<file path="config.mk">
export PLATFORM = asap7
export DESIGN_NAME = dmem_axi_arbiter
export DESIGN_NICKNAME = d
export VERILOG_FILES = /design/src/rtl/dmem_axi_arbiter.sv
export SDC_FILE = /design/constraint.sdc
export NUM_CORES = 1
export LEC_CHECK = 0
export BUFFER_PORTS_ARGS = -buffer_cell BUFx3_ASAP7_75t_R
export CORE_UTILIZATION = 40
export CORNER = TC
export CTS_BUF_LIST = BUFx4_ASAP7_75t_R BUFx8_ASAP7_75t_R
export DETAILED_ROUTE_END_ITERATION = 8
export PLACE_DENSITY = 0.93
export SKIP_CTS_REPAIR_TIMING = 1
export SLEW_MARGIN = 10
export SYNTH_ARGS = -nofsm -noshare
export SYNTH_HDL_FRONTEND = slang
export SYNTH_SLANG_ARGS = --single-unit
export TNS_END_PERCENT = 5
</file>
<file path="constraint.sdc">
# times in ps, capacitances in fF
create_clock -name AXI_ACLK -period 565 [get_ports AXI_ACLK]
set_input_delay 84.75 -clock AXI_ACLK [delete_from_list [all_inputs] [get_ports AXI_ACLK]]
set_output_delay 84.75 -clock AXI_ACLK [all_outputs]
set_load 3 [all_outputs]
</file>
<file path="src/rtl/dmem_axi_arbiter.sv">
// dmem_axi_arbiter: round-robin arbiter giving two AXI4-Lite masters one whole transaction at a time on a shared memory port
module dmem_axi_arbiter #(
  parameter int AXI_AWIDTH = 4,
  parameter int AXI_DWIDTH = 32
) (
  input  logic                    AXI_ACLK,
  input  logic                    AXI_ARESET,
  input  logic [AXI_AWIDTH-1:0]   S0_AWADDR,
  input  logic                    S0_AWVALID,
  output logic                    S0_AWREADY,
  input  logic [AXI_DWIDTH-1:0]   S0_WDATA,
  input  logic [AXI_DWIDTH/8-1:0] S0_WSTRB,
  input  logic                    S0_WVALID,
  output logic                    S0_WREADY,
  output logic [1:0]              S0_BRESP,
  output logic                    S0_BVALID,
  input  logic                    S0_BREADY,
  input  logic [AXI_AWIDTH-1:0]   S0_ARADDR,
  input  logic                    S0_ARVALID,
  output logic                    S0_ARREADY,
  output logic [AXI_DWIDTH-1:0]   S0_RDATA,
  output logic [1:0]              S0_RRESP,
  output logic                    S0_RVALID,
  input  logic                    S0_RREADY,
  input  logic [AXI_AWIDTH-1:0]   S1_AWADDR,
  input  logic                    S1_AWVALID,
  output logic                    S1_AWREADY,
  input  logic [AXI_DWIDTH-1:0]   S1_WDATA,
  input  logic [AXI_DWIDTH/8-1:0] S1_WSTRB,
  input  logic                    S1_WVALID,
  output logic                    S1_WREADY,
  output logic [1:0]              S1_BRESP,
  output logic                    S1_BVALID,
  input  logic                    S1_BREADY,
  input  logic [AXI_AWIDTH-1:0]   S1_ARADDR,
  input  logic                    S1_ARVALID,
  output logic                    S1_ARREADY,
  output logic [AXI_DWIDTH-1:0]   S1_RDATA,
  output logic [1:0]              S1_RRESP,
  output logic                    S1_RVALID,
  input  logic                    S1_RREADY,
  output logic [AXI_AWIDTH-1:0]   M_AWADDR,
  output logic                    M_AWVALID,
  input  logic                    M_AWREADY,
  output logic [AXI_DWIDTH-1:0]   M_WDATA,
  output logic [AXI_DWIDTH/8-1:0] M_WSTRB,
  output logic                    M_WVALID,
  input  logic                    M_WREADY,
  input  logic [1:0]              M_BRESP,
  input  logic                    M_BVALID,
  output logic                    M_BREADY,
  output logic [AXI_AWIDTH-1:0]   M_ARADDR,
  output logic                    M_ARVALID,
  input  logic                    M_ARREADY,
  input  logic [AXI_DWIDTH-1:0]   M_RDATA,
  input  logic [1:0]              M_RRESP,
  input  logic                    M_RVALID,
  output logic                    M_RREADY,
  output logic [1:0]              GRANT,
  output logic                    BUSY
);
  typedef enum logic [2:0] {IDLE, WR, WRESP, RD, RDATA} state_t;
  state_t r_state, w_next;
  logic [1:0] r_grant;
  logic r_ptr, r_aw_done, r_w_done;
  logic w_req0, w_req1, w_win, w_win_aw, w_sel;
  logic w_in_wr, w_in_wresp, w_in_rd, w_in_rdata;
  logic w_aw_hs, w_w_hs, w_b_hs, w_ar_hs, w_r_hs, w_wr_end, w_done;
  logic [AXI_AWIDTH-1:0] w_awaddr, w_araddr;
  logic [AXI_DWIDTH-1:0] w_wdata, w_rdata;
  logic [AXI_DWIDTH/8-1:0] w_wstrb;
  logic [1:0] w_bresp, w_rresp;
  logic w_awvalid, w_wvalid, w_bready, w_arvalid, w_rready;
  logic w_awready, w_wready, w_bvalid, w_arready, w_rvalid;
  assign w_req0 = S0_AWVALID | S0_ARVALID;
  assign w_req1 = S1_AWVALID | S1_ARVALID;
  assign w_win = (w_req0 & w_req1) ? r_ptr : w_req1;
  assign w_win_aw = w_win ? S1_AWVALID : S0_AWVALID;
  assign w_sel = r_grant[1];
  assign w_in_wr = r_state == WR;
  assign w_in_wresp = r_state == WRESP;
  assign w_in_rd = r_state == RD;
  assign w_in_rdata = r_state == RDATA;
  assign w_awaddr = w_sel ? S1_AWADDR : S0_AWADDR;
  assign w_awvalid = w_sel ? S1_AWVALID : S0_AWVALID;
  assign w_wdata = w_sel ? S1_WDATA : S0_WDATA;
  assign w_wstrb = w_sel ? S1_WSTRB : S0_WSTRB;
  assign w_wvalid = w_sel ? S1_WVALID : S0_WVALID;
  assign w_bready = w_sel ? S1_BREADY : S0_BREADY;
  assign w_araddr = w_sel ? S1_ARADDR : S0_ARADDR;
  assign w_arvalid = w_sel ? S1_ARVALID : S0_ARVALID;
  assign w_rready = w_sel ? S1_RREADY : S0_RREADY;
  // a channel that already handshook is closed until the write ends
  assign M_AWVALID = w_in_wr & w_awvalid & ~r_aw_done;
  assign M_AWADDR = w_in_wr ? w_awaddr : '0;
  assign M_WVALID = w_in_wr & w_wvalid & ~r_w_done;
  assign M_WDATA = w_in_wr ? w_wdata : '0;
  assign M_WSTRB = w_in_wr ? w_wstrb : '0;
  assign M_BREADY = w_in_wresp & w_bready;
  assign M_ARVALID = w_in_rd & w_arvalid;
  assign M_ARADDR = w_in_rd ? w_araddr : '0;
  // the memory looks at RREADY already in its ARREADY cycle
  assign M_RREADY = (w_in_rd | w_in_rdata) & w_rready;
  assign w_awready = w_in_wr & M_AWREADY & ~r_aw_done;
  assign w_wready = w_in_wr & M_WREADY & ~r_w_done;
  assign w_bvalid = w_in_wresp & M_BVALID;
  assign w_bresp = w_in_wresp ? M_BRESP : '0;
  assign w_arready = w_in_rd & M_ARREADY;
  assign w_rvalid = w_in_rdata & M_RVALID;
  assign w_rdata = w_in_rdata ? M_RDATA : '0;
  assign w_rresp = w_in_rdata ? M_RRESP : '0;
  assign S0_AWREADY = r_grant[0] & w_awready;
  assign S0_WREADY = r_grant[0] & w_wready;
  assign S0_BVALID = r_grant[0] & w_bvalid;
  assign S0_BRESP = r_grant[0] ? w_bresp : '0;
  assign S0_ARREADY = r_grant[0] & w_arready;
  assign S0_RVALID = r_grant[0] & w_rvalid;
  assign S0_RDATA = r_grant[0] ? w_rdata : '0;
  assign S0_RRESP = r_grant[0] ? w_rresp : '0;
  assign S1_AWREADY = r_grant[1] & w_awready;
  assign S1_WREADY = r_grant[1] & w_wready;
  assign S1_BVALID = r_grant[1] & w_bvalid;
  assign S1_BRESP = r_grant[1] ? w_bresp : '0;
  assign S1_ARREADY = r_grant[1] & w_arready;
  assign S1_RVALID = r_grant[1] & w_rvalid;
  assign S1_RDATA = r_grant[1] ? w_rdata : '0;
  assign S1_RRESP = r_grant[1] ? w_rresp : '0;
  assign w_aw_hs = M_AWVALID & M_AWREADY;
  assign w_w_hs = M_WVALID & M_WREADY;
  assign w_b_hs = M_BREADY & M_BVALID;
  assign w_ar_hs = M_ARVALID & M_ARREADY;
  assign w_r_hs = w_in_rdata & M_RVALID & M_RREADY;
  assign w_wr_end = (r_aw_done | w_aw_hs) & (r_w_done | w_w_hs);
  assign w_done = w_b_hs | w_r_hs;
  assign GRANT = r_grant;
  assign BUSY = r_state != IDLE;
  always_comb begin
    w_next = r_state;
    case (r_state)
      IDLE:    w_next = (w_req0 | w_req1) ? (w_win_aw ? WR : RD) : IDLE;
      WR:      w_next = w_wr_end ? WRESP : WR;
      WRESP:   w_next = w_b_hs ? IDLE : WRESP;
      RD:      w_next = w_ar_hs ? RDATA : RD;
      RDATA:   w_next = w_r_hs ? IDLE : RDATA;
      default: w_next = IDLE;
    endcase
  end
  always_ff @(posedge AXI_ACLK) begin
    if (AXI_ARESET) begin
      r_state <= IDLE;
      r_grant <= '0;
      r_ptr <= 1'b0;
      r_aw_done <= 1'b0;
      r_w_done <= 1'b0;
    end else begin
      r_state <= w_next;
      if (r_state == IDLE && (w_req0 | w_req1)) r_grant <= w_win ? 2'b10 : 2'b01;
      else if (w_done) r_grant <= '0;
      if (w_done) r_ptr <= ~w_sel;
      r_aw_done <= w_in_wr & ~w_wr_end & (r_aw_done | w_aw_hs);
      r_w_done <= w_in_wr & ~w_wr_end & (r_w_done | w_w_hs);
    end
  end
endmodule
</file>
# --- After elaboration in Yosys (flattened, before gate mapping) ---
# Index checks and enable logic that the tools add are counted.
totals:
  register_bits: 8
  input_bits: 141
  word_cells: 92
classes:
  n_eq_ne: 4
  n_mux: 34
  bitwise_logic: 45
  reduce_logical: 4
ops:
  columns: ["operator", "count"]
  rows:
  - ["$mux W32", 5]
  - ["$and A1 B1 Y1", 34]
  - ["$mux W2", 13]
  - ["$mux W4", 6]
  - ["$pmux W3 S5", 1]
  - ["$mux W1", 7]
  - ["$or A1 B1 Y1", 7]
  - ["$eq A3 B2 Y1 const B", 2]
  - ["$mux W3", 2]
  - ["$not A1 Y1", 4]
  - ["$eq A3 B1 Y1 const B", 1]
  - ["$eq A3 B3 Y1 const B", 1]
  - ["$logic_not A3 Y1", 1]
  - ["$reduce_bool A3 Y1", 1]
  - ["$reduce_bool A2 Y1", 1]
  - ["$logic_and A1 B1 Y1", 1]

# --- Depth between registers and ports, before layout ---
# Gate-level depths: netlist of the first run.
logic_depth:
  word_depth: 9
  depth_mapped: 6

# --- Worst setup path before layout of the first run ---
# Ideal clock, no wire load.
synth_path:
  kind: "register to output"
  from: "reg r_grant[1] (netlist: GRANT[1])"
  to: "out S1_RDATA[21]"
  arrival_time_ps: 208.0
  required_time_ps: 480.2
  path_slack_ps: 272.2
  path_stages_with_launch: 6
  n_path_buf: 3
  path_cell_list: "DFFHQNx1 -> INVx2 -> BUFx6f -> BUFx2 -> BUFx2 -> AND3x1"
synth_via:
  elab_chain_len: 1
synth_lines:
  columns: ["element", "line", "text"]
  rows:
  - ["from (decl)", "64", "logic [1:0] r_grant;"]
  - ["from (signal assigned)", "157", "if (r_state == IDLE && (w_req0 | w_req1)) r_grant <= w_win ? 2'b10 : 2'b01;"]
  - ["$mux W32", "126", "assign S1_RDATA = r_grant[1] ? w_rdata : '0;"]
  - ["to (decl)", "38", "output logic [AXI_DWIDTH-1:0] S1_RDATA,"]
# Every way passes these cells.

# --- Worst setup path in the final report of the first run ---
layout_path:
  from: "reg r_state[1]"
  to: "out S1_RDATA[12]"
layout_via:
  elab_chain_len: 3
layout_lines:
  columns: ["element", "line", "text"]
  rows:
  - ["from (decl)", "63", "state_t r_state, w_next;"]
  - ["from (signal assigned)", "156", "r_state <= w_next;"]
  - ["$eq A3 B3 Y1", "83", "assign w_in_rdata = r_state == RDATA;"]
  - ["$mux W32", "110", "assign w_rdata = w_in_rdata ? M_RDATA : '0;"]
  - ["$mux W32", "126", null]
# Every way passes these cells.

==> results of run 1 <==
==> worst reg2reg max path: stages (launching register included) <==
cell      delay, ps
DFFHQNx1         66
NAND2x1          38
NOR2x2           88
AO33x2           86
OA33x2           48
NOR2x2           11
==> layer usage <==
metal | track usage [%] | routed length [um]
M7 | 0 | 0
M6 | 0 | 0
M5 | 6.30 | 117
M4 | 8.93 | 225
M3 | 24.4 | 544
M2 | 24.7 | 398
==> report_power, final <==
group	switching, mW	internal (mW)
Clock	0.00558	0.00949
Sequential	0.00139	0.0191
Combinational	0.0543	0.0657
Total	0.0613	0.0942
==> flip-flops by register name, summed over array words and instances, names as in the netlist <==
name	cells
r_w_done	1
r_aw_done	1
GRANT	2
r_ptr	1
r_state	3
==> per-stage QoR <==
step / cells / setup slack [ps] / total power [mW] / util, %
6_report: 634 / 155 / 0.156 / 74.8
2_1_floorplan: 324 / 272 / 0.0954 / -
3_3_place_gp: 631 / 206 / 0.139 / 74.4
4_1_cts: 634 / 155 / 0.156 / 74.8
3_5_place_dp: 631 / 205 / 0.141 / 74.4
5_1_grt: 634 / 147 / 0.161 / 74.8
==> Yosys cell counts (all sizes together) <==
cell / instances / share of area (%)
AND2: 97 / 29
AND3: 85 / 25
AO21: 53 / 16
BUF: 33 / 8.4
INV: 13 / 2.0
AND4: 8 / 2.7
DFFHQN: 8 / 7.8
NAND2: 6 / 1.8
OA21: 6 / 2.1
AOI21: 4 / 1.6
OA211: 3 / 1.2
NOR2: 2 / 0.98
AO221: 1 / 0.49
AO32: 1 / 0.39
AO33: 1 / 0.49
OA33: 1 / 0.49
OR3: 1 / 0.29
OR4: 1 / 0.34
==> cells by family after synthesis <==
logic type,after synthesis
buffers and inverters,46
AOI/OAI and AO/OA,70
and+or+nand+nor,200
DFF,8
==> area by class of cell <==
type	instances	area (sq um)
Clock buffer	3	0.306
Timing Repair Buffer	278	24.4
Inverter	13	0.583
Tap cell	62	1.81
Multi-Input combinational cell	270	24.4
Fill cell	387	18.1
Sequential cell	8	2.33
==> placed cells by master (no fill, tap or decap), drive strengths merged, types with 2 or more instances in the layout <==
master	instances
BUF	281
AND2	97
AND3	85
AO21	53
INV	13
DFFHQN	8
AND4	8
NAND2	6
OA21	6
AOI21	4
OA211	3
NOR2	2
==> worst max path at each step <==
stage / startpoint / endpoint / slack, ps
4_1_cts: GRANT[1]$_SDFFE_PP0P_ / M_WVALID / 155
3_5_place_dp: GRANT[1]$_SDFFE_PP0P_ / M_WVALID / 205
3_3_place_gp: GRANT[1]$_SDFFE_PP0P_ / M_WVALID / 206
6_report: r_state[1]$_SDFF_PP0_ / S1_RDATA[12] / 155
5_1_grt: r_state[1]$_SDFF_PP0_ / S1_RDATA[5] / 147
2_1_floorplan: GRANT[1]$_SDFFE_PP0P_ / S1_RDATA[21] / 272
==> flow_metrics.tcl, run 1 <==
set metrics [dict create \
    crit_type "reg -> out" \
    netlist_instances 324 \
    max-slew-margin-rel_pct 27.2 \
    setup_tns_ps 0 \
    cts_tree "done" \
    synth_compound_area_share_pct 22.2 \
    slowest_stage "NOR2x2" \
    syn_area_per_cell_sq_um 0.0919 \
    cts-root-buf "BUFx4" \
    diodes 0 \
    routed_via_density 6.37 \
    finalClockSkew_ps 1.29 \
    grt_overflow 0 \
    clkTransAtPathRegs_ps 13 \
    power_per_cell_area_nw_per_um2 2890 \
    grt.total_usage_pct 13.1 \
    min_period_ps 410 \
    grt_max_degree 74 \
    numCtsBuffers 3 \
    end_kind "output pin" \
    required_ps 480 \
    synth-seq-cells 8 \
    placed_cell_area_sq_um 53.5 \
    synth_comb_area_leader "simple AND/OR/NAND/NOR gates" \
    critical-path-max-stage-delay_ps 100 \
    die_area_sq_um 113 \
    synth_area_sq_um 29.8 \
    period_share_pct 72.6 \
    cts.sinks 8 \
    dr.pass1.iters 3 \
    drt_iter0_drc 120 \
    cts_max_level 1 \
    drtAntennaViolNets 0 \
    nets 715 \
    die_h_um 10.6 \
    synthSimpleGateAreaFrac_pct 59.6 \
    path_max_fanout 73 \
    synth_cell_types 21 \
    grt_first_pass_wirelength_mm 1.90 \
    ir_drop_mv 1.09 \
    ff2ff_path_depth 5 \
    yosysWarnings 1 \
    tightest_slew_ps 233 \
    cts_buffer_depth 2 \
    row_count 31 \
    holdCritStartpoint "AXI_ARESET" \
    synth_xor_area_share_pct 0 \
    r2r_start "r_state[1]$_SDFF_PP0_" \
    drive_above_1_share_pct 68.5 \
    holdWs_ps 54.4 \
    p_leak_nw 64.6 \
    start_kind "register" \
    die_w_um 10.6 \
    drc_errors 0 \
    vias 4041 \
    syn2layout_area_growth_pct 80.6 \
    maxCapViolations 0 \
    status "completed" \
    reg2reg_to "GRANT[1]$_SDFFE_PP0P_" \
    start_util_pct 41.4 \
    fmax_mhz 2440 \
    cp.arrival_ps 326 \
    worstSetupPathDepth 4 \
    hold_path_end "GRANT[0]$_SDFFE_PP0P_" \
    routabilityCongestion 0.623 \
    hp-class "in -> reg" \
    ios 275 \
    finalInstanceArea_sq_um 53.8 \
    rrSetupSlack_ps 218 \
    synthAdderAreaFrac_pct 0 \
    syn_nets 465 \
    crit_chain "NAND2x1 -> NOR2x2 -> AND3x1 -> BUFx3" \
    slew_violations 0 \
    hpwl_mm 1.10 \
    core_sq_um 71.9 \
    synth-seq-area-share_pct 7.84 \
    path_delay_family "simple AND/OR/NAND/NOR gates" \
    rsz0062_at_grt "false" \
    whs_path_depth 2 \
    clk_latency_ps 46 \
    worst-path-buf-inv 1 \
    drt_wl_total_mm 1.29 \
    grt_pass1_vias 3894 \
    final_hold_viol_count 0 \
    wire_per_inst_um 2.03 \
    port-buffer-count 274 \
    setup_violations 0 \
]
(Power assumes the default switching activity.)
==> inputs of run 2 (changes only) <==
Settings changed: ABC_AREA from default to 1, CORE_UTILIZATION 40 to 38, PLACE_DENSITY 0.93 to 0.88.
Clock period 565 ps to 400 ps, I/O delays scaled along.
==> run 2 against run 1 <==
  * Final cell count increased by 3.6%
  * Combinational power increased by 68%
  * Wire length shrank 2.1%
  * Non-clock buffer count grew 3
  * Sequential power is 60% higher
  * Via count fell by 0.67%
  * Core utilization is 5.3 points lower
  * Register-to-register slack worse by 130 ps
  * Largest cell class is now multi-input gates
==> flow_metrics.tcl, run 2 <==
set metrics [dict create \
    synth-seq-cells 8 \
    max-slew-margin-rel_pct 44.9 \
    die_w_um 11.1 \
    setup_violations 0 \
    crit_chain "NAND2x2 -> NOR2x2 -> NAND2x2 -> NOR2x1 -> BUFx3" \
    syn2layout_area_growth_pct 77.7 \
    power.switching_mw 0.111 \
    row_count 33 \
    synth_cell_types 24 \
    core_sq_um 80.8 \
    synthAdderAreaFrac_pct 0 \
    grt_max_degree 58 \
    largest_reg_flops 3 \
    path_max_fanout 48 \
    clkPwrFrac_pct 10.1 \
    die_h_um 11.1 \
    drt_iter0_drc 61 \
    grt.total_usage_pct 11.7 \
    crit_type "reg -> out" \
    yosysTopAreaCellShare_pct 25.7 \
    internal-power_mw 0.150 \
    synthSimpleGateAreaFrac_pct 60.6 \
    synthTopCellsByArea "AND2x2 26%, AND3x1 22%, AO21x1 13%, DFFHQNx1 7.4%, BUFx2 5.8%" \
    synth_area_sq_um 31.6 \
    cts-root-buf "BUFx4" \
    cts_max_level 1 \
    nets 733 \
    m3WireLength_um 526 \
    grt_first_pass_wirelength_mm 1.88 \
    required_ps 340 \
    path_delay_family "simple AND/OR/NAND/NOR gates" \
    hp-class "in -> reg" \
    drive_above_1_share_pct 67.5 \
    status "completed" \
    period_share_pct 95.0 \
    netlist_instances 338 \
    routed_via_density 6.11 \
    synthTopCellsByCount "93 x AND2x2, 80 x AND3x1, 48 x AO21x1" \
    drc_errors 0 \
    slew_violations 0 \
    syn_nets 479 \
    layout_commonest_cell "BUFx3" \
    die_area_sq_um 124 \
    drt_wl_total_mm 1.26 \
    comb_power_share_pct 77.4 \
    yosysTopAreaCell "AND2x2" \
    m2_length_um 393 \
    m4WireLength_um 170 \
    critical-path-max-stage-delay_ps 83 \
    maxCapViolations 0 \
    finalClockSkew_ps 1.80 \
    port-buffer-count 274 \
    diodes 0 \
    mostFrequentLayoutCells "279 x BUFx3, 93 x AND2x2, 80 x AND3x1, 48 x AO21x1, 17 x INVx1" \
    cts_buffer_depth 2 \
    start_util_pct 39.1 \
    setup_tns_ps 0 \
    seqPwrFrac_pct 12.6 \
    synth_comb_area_leader "simple AND/OR/NAND/NOR gates" \
    min_period_ps 380 \
    clk_latency_ps 47 \
    dr.pass1.iters 4 \
    synth_most_common_cell "AND2x2" \
    vias 4014 \
    sw_frac_of_total_pct 42.5 \
    yosysWarnings 1 \
    clkTransAtPathRegs_ps 14 \
    grt_pass1_vias 3954 \
    ir_drop_mv 1.50 \
    tightest_slew_ps 176 \
    drtAntennaViolNets 0 \
    syn_area_per_cell_sq_um 0.0935 \
    rsz0062_at_grt "false" \
    holdWs_ps 24.6 \
    cp.arrival_ps 320 \
    async_reset_ff_share_pct 0 \
    synth_xor_area_share_pct 0 \
    synth_compound_area_share_pct 21.1 \
    start_kind "register" \
    synth_top_flop_cell "DFFHQNx1" \
    fmax_mhz 2630 \
    p_leak_nw 66.8 \
    hpwl_mm 1.09 \
    final_hold_viol_count 0 \
    crit_path_frequent_cell "NAND2x2" \
    power_per_cell_area_nw_per_um2 4650 \
    numCtsBuffers 3 \
    grt_overflow 0 \
    synth-seq-area-share_pct 7.38 \
    routabilityCongestion 0.603 \
    largest-register "r_state" \
    cts.sinks 8 \
    worst-path-buf-inv 1 \
    ios 275 \
    cts_tree "done" \
    wire_per_inst_um 1.92 \
    slowest_stage "DFFHQNx1" \
    end_kind "output pin" \
]
## run 2: cell type report
type / instances / area (sq um)
Sequential cell: 8 / 2.35
Timing Repair Buffer: 281 / 24.7
Tap cell: 66 / 1.92
Fill cell: 482 / 24.7
Multi-Input combinational cell: 277 / 25.8
Inverter: 21 / 0.977
Clock buffer: 4 / 0.408
## run 2: routing by layer
metal  part of all wire, %  vias to the layer above  global-route usage [%]
M7                       0                        -                       0
M6                       0                        0                       0
M5                      13                        0                    8.28
M4                      14                      178                    6.40
M3                      42                      345                    21.0
M2                      31                     1864                    22.1
M1                       -                     1627                       -
## run 2: final timing paths
| check | from | end | cells past startpoint | slack (ps) |
|---|---|---|---|---|
| max | r_state[1]$_SDFF_PP0_ | S1_AWREADY | 5 | 20 |
| min | AXI_ARESET | GRANT[0]$_SDFFE_PP0P_ | 2 | 25 |
| max reg2reg | r_state[1]$_SDFF_PP0_ | r_w_done$_SDFF_PP0_ | 6 | 87 |
| min reg2reg | r_ptr$_SDFFE_PP0P_ | r_ptr$_SDFFE_PP0P_ | 1 | 56 |
## run 2: power groups by stage
stage	registers (mW)	clock network [mW]	logic, mW
finish	0.0329	0.0263	0.202
CTS	0.0329	0.0262	0.203
floorplan	0.0317	0	0.136
global route	0.0331	0.0275	0.210
global placement	0.0333	0	0.200
detailed placement	0.0335	0	0.203
## run 2: per-stage QoR
| stage | power, mW | instance area (sq um) | worst slack [ps] | instances | utilization (%) |
|---|---|---|---|---|---|
| 2_1_floorplan | 0.167 | 31.6 | 130 | 338 | - |
| 3_3_place_gp | 0.233 | 55.8 | 82.7 | 653 | 69.0 |
| 3_5_place_dp | 0.236 | 55.8 | 78.0 | 653 | 69.0 |
| 4_1_cts | 0.262 | 56.2 | 28.3 | 657 | 69.5 |
| 5_1_grt | 0.271 | 56.2 | 4.49 | 657 | 69.5 |
| 6_report | 0.261 | 56.2 | 20.2 | 657 | 69.5 |
## run 2: logic make-up (layout without fill, tap and decap cells)
kind of cell | after synthesis | after routing
simple gates | 208 | 208
compound gates | 69 | 69
buf+inv | 53 | 306
flops | 8 | 8
==> inputs of run 3 (changes only) <==
Settings changed: CORE_UTILIZATION 38 to 34, PLACE_DENSITY 0.88 to 0.83.
Clock period 400 ps to 340 ps, I/O delays scaled along.
==> run 3 against run 2 <==
  * Critical path depth unchanged
  * Setup slack worse by 7.2 ps
  * Clock power increased by 20%
  * Sequential power grew 15%
  * Register-to-register slack better by 8 ps
  * Sequential share of layout area is essentially flat
  * Design area rose by 1.8%
  * Critical path type unchanged
  * Largest cell class unchanged
==> flow_metrics.tcl, run 3 (same netlist as run 2, synthesis figures left out) <==
set metrics [dict create \
    internal-power_mw 0.186 \
    hp-class "in -> reg" \
    ff2ff_path_depth 6 \
    die_h_um 11.6 \
    worst-path-buf-inv 2 \
    hpwl_mm 1.10 \
    rrSetupSlack_ps 96 \
    row_count 35 \
    die_area_sq_um 136 \
    final_hold_viol_count 0 \
    diodes 0 \
    finalInstanceArea_sq_um 57.2 \
    vias 4105 \
    tightest_slew_ps 110 \
    end_kind "output pin" \
    rsz0062_at_grt "false" \
    holdWs_ps 16.0 \
    grt_overflow 0 \
    cp.arrival_ps 276 \
    drive_above_1_share_pct 68.5 \
    setup_violations 0 \
    cts_buffer_depth 2 \
    fmax_mhz 3060 \
    reg2reg_to "r_w_done$_SDFF_PP0_" \
    grt.total_usage_pct 10.7 \
    setup_tns_ps 0 \
    crit_chain "NAND2x2 -> NOR2x2 -> BUFx8 -> AND3x1 -> BUFx3" \
    maxCapViolations 0 \
    use_m4_pct 6.65 \
    seqPwrFrac_pct 11.9 \
    die_w_um 11.6 \
    max-slew-margin-rel_pct 65.8 \
    nets 742 \
    comb_power_share_pct 78.3 \
    crit_type "reg -> out" \
    slowest_stage "DFFHQNx2" \
    cts_tree "done" \
    final_util_pct 63.0 \
    drt_iter0_drc 103 \
    grt_pass1_vias 4003 \
    grt_max_degree 71 \
    status "completed" \
    largest_reg_flops 3 \
    wire_per_inst_um 1.91 \
    clk_latency_ps 47 \
    placed_cell_area_sq_um 56.1 \
    min_period_ps 327 \
    busiest_layer "M2" \
    drc_errors 0 \
    finalClockSkew_ps 2.12 \
    power.switching_mw 0.134 \
    core_sq_um 90.8 \
    instances_no_fill 670 \
    grt_first_pass_wirelength_mm 1.92 \
    power_per_cell_area_nw_per_um2 5590 \
    sw_frac_of_total_pct 41.8 \
    dp.cells 659 \
    drtAntennaViolNets 0 \
    clkTransAtPathRegs_ps 15 \
    required_ps 289 \
    routed_via_density 6.13 \
    m2_usage_pct 21.2 \
    dr.pass1.iters 4 \
    path_delay_family "flip-flops" \
    cts_max_level 1 \
    port-buffer-count 274 \
    r2r_start "GRANT[1]$_SDFFE_PP0P_" \
    holdCritStartpoint "AXI_ARESET" \
    ios 275 \
    mostFrequentLayoutCells "287 x BUFx3, 93 x AND2x2, 80 x AND3x1, 48 x AO21x1, 17 x INVx1" \
    cts-root-buf "BUFx4" \
    use_m3_pct 19.2 \
    start_util_pct 34.8 \
    drt_wl_total_mm 1.28 \
    period_share_pct 96.2 \
    clkPwrFrac_pct 9.9 \
    layout_commonest_cell "BUFx3" \
    numCtsBuffers 3 \
    path_max_fanout 70 \
    routabilityCongestion 0.590 \
    hold_path_end "GRANT[0]$_SDFFE_PP0P_" \
    critical-path-max-stage-delay_ps 76 \
    p_leak_nw 68.1 \
    slew_violations 0 \
    start_kind "register" \
    whs_path_depth 2 \
    largest-register "r_state" \
    syn2layout_area_growth_pct 80.9 \
    cts.sinks 8 \
    ir_drop_mv 1.84 \
]
## run 3: worst max path at each step
stage	startpoint	endpoint	slack, ps	cells past startpoint
global placement	r_state[1]$_SDFF_PP0_	S0_RDATA[20]	51	5
CTS	r_state[1]$_SDFF_PP0_	S1_RDATA[12]	-6	5
finish	r_state[1]$_SDFF_PP0_	S1_RDATA[15]	13	5
detailed placement	r_state[1]$_SDFF_PP0_	S1_RDATA[12]	45	5
global route	r_state[1]$_SDFF_PP0_	S1_RDATA[12]	1	5
floorplan	r_state[2]$_SDFF_PP0_	M_AWADDR[0]	79	5
## run 3: through the flow
| stage | power, mW | worst slack [ps] |
|---|---|---|
| finish | 0.320 | 13.0 |
| global route | 0.332 | 1.11 |
| CTS | 0.313 | -5.62 |
| detailed placement | 0.281 | 45.0 |
| global placement | 0.279 | 50.6 |
| floorplan | 0.197 | 78.7 |
## run 3: power groups by stage
| stage | sequential, mW | combinational, mW | clock (mW) |
|---|---|---|---|
| after floorplan | 0.0373 | 0.160 | 0 |
| after global placement | 0.0393 | 0.240 | 0 |
| final | 0.0379 | 0.250 | 0.0316 |
| after CTS | 0.0386 | 0.242 | 0.0319 |
| after detailed placement | 0.0395 | 0.242 | 0 |
| after global routing | 0.0383 | 0.261 | 0.0334 |
## run 3: layer usage
layer  share of wire (%)  wire length, um  vias to the layer above
M1                     -                -                     1645
M2                    31              398                     1933
M3                    43              545                      361
M4                    15              194                      164
M5                    11              142                        2
M6                     0                0                        0
M7                     0                0                        -
## run 3: cell type report
class	count	area, sq um
Fill cell	538	33.7
Multi-Input combinational cell	277	25.8
Timing Repair Buffer	290	25.5
Sequential cell	8	2.39
Tap cell	70	2.04
Inverter	21	0.977
Clock buffer	4	0.408
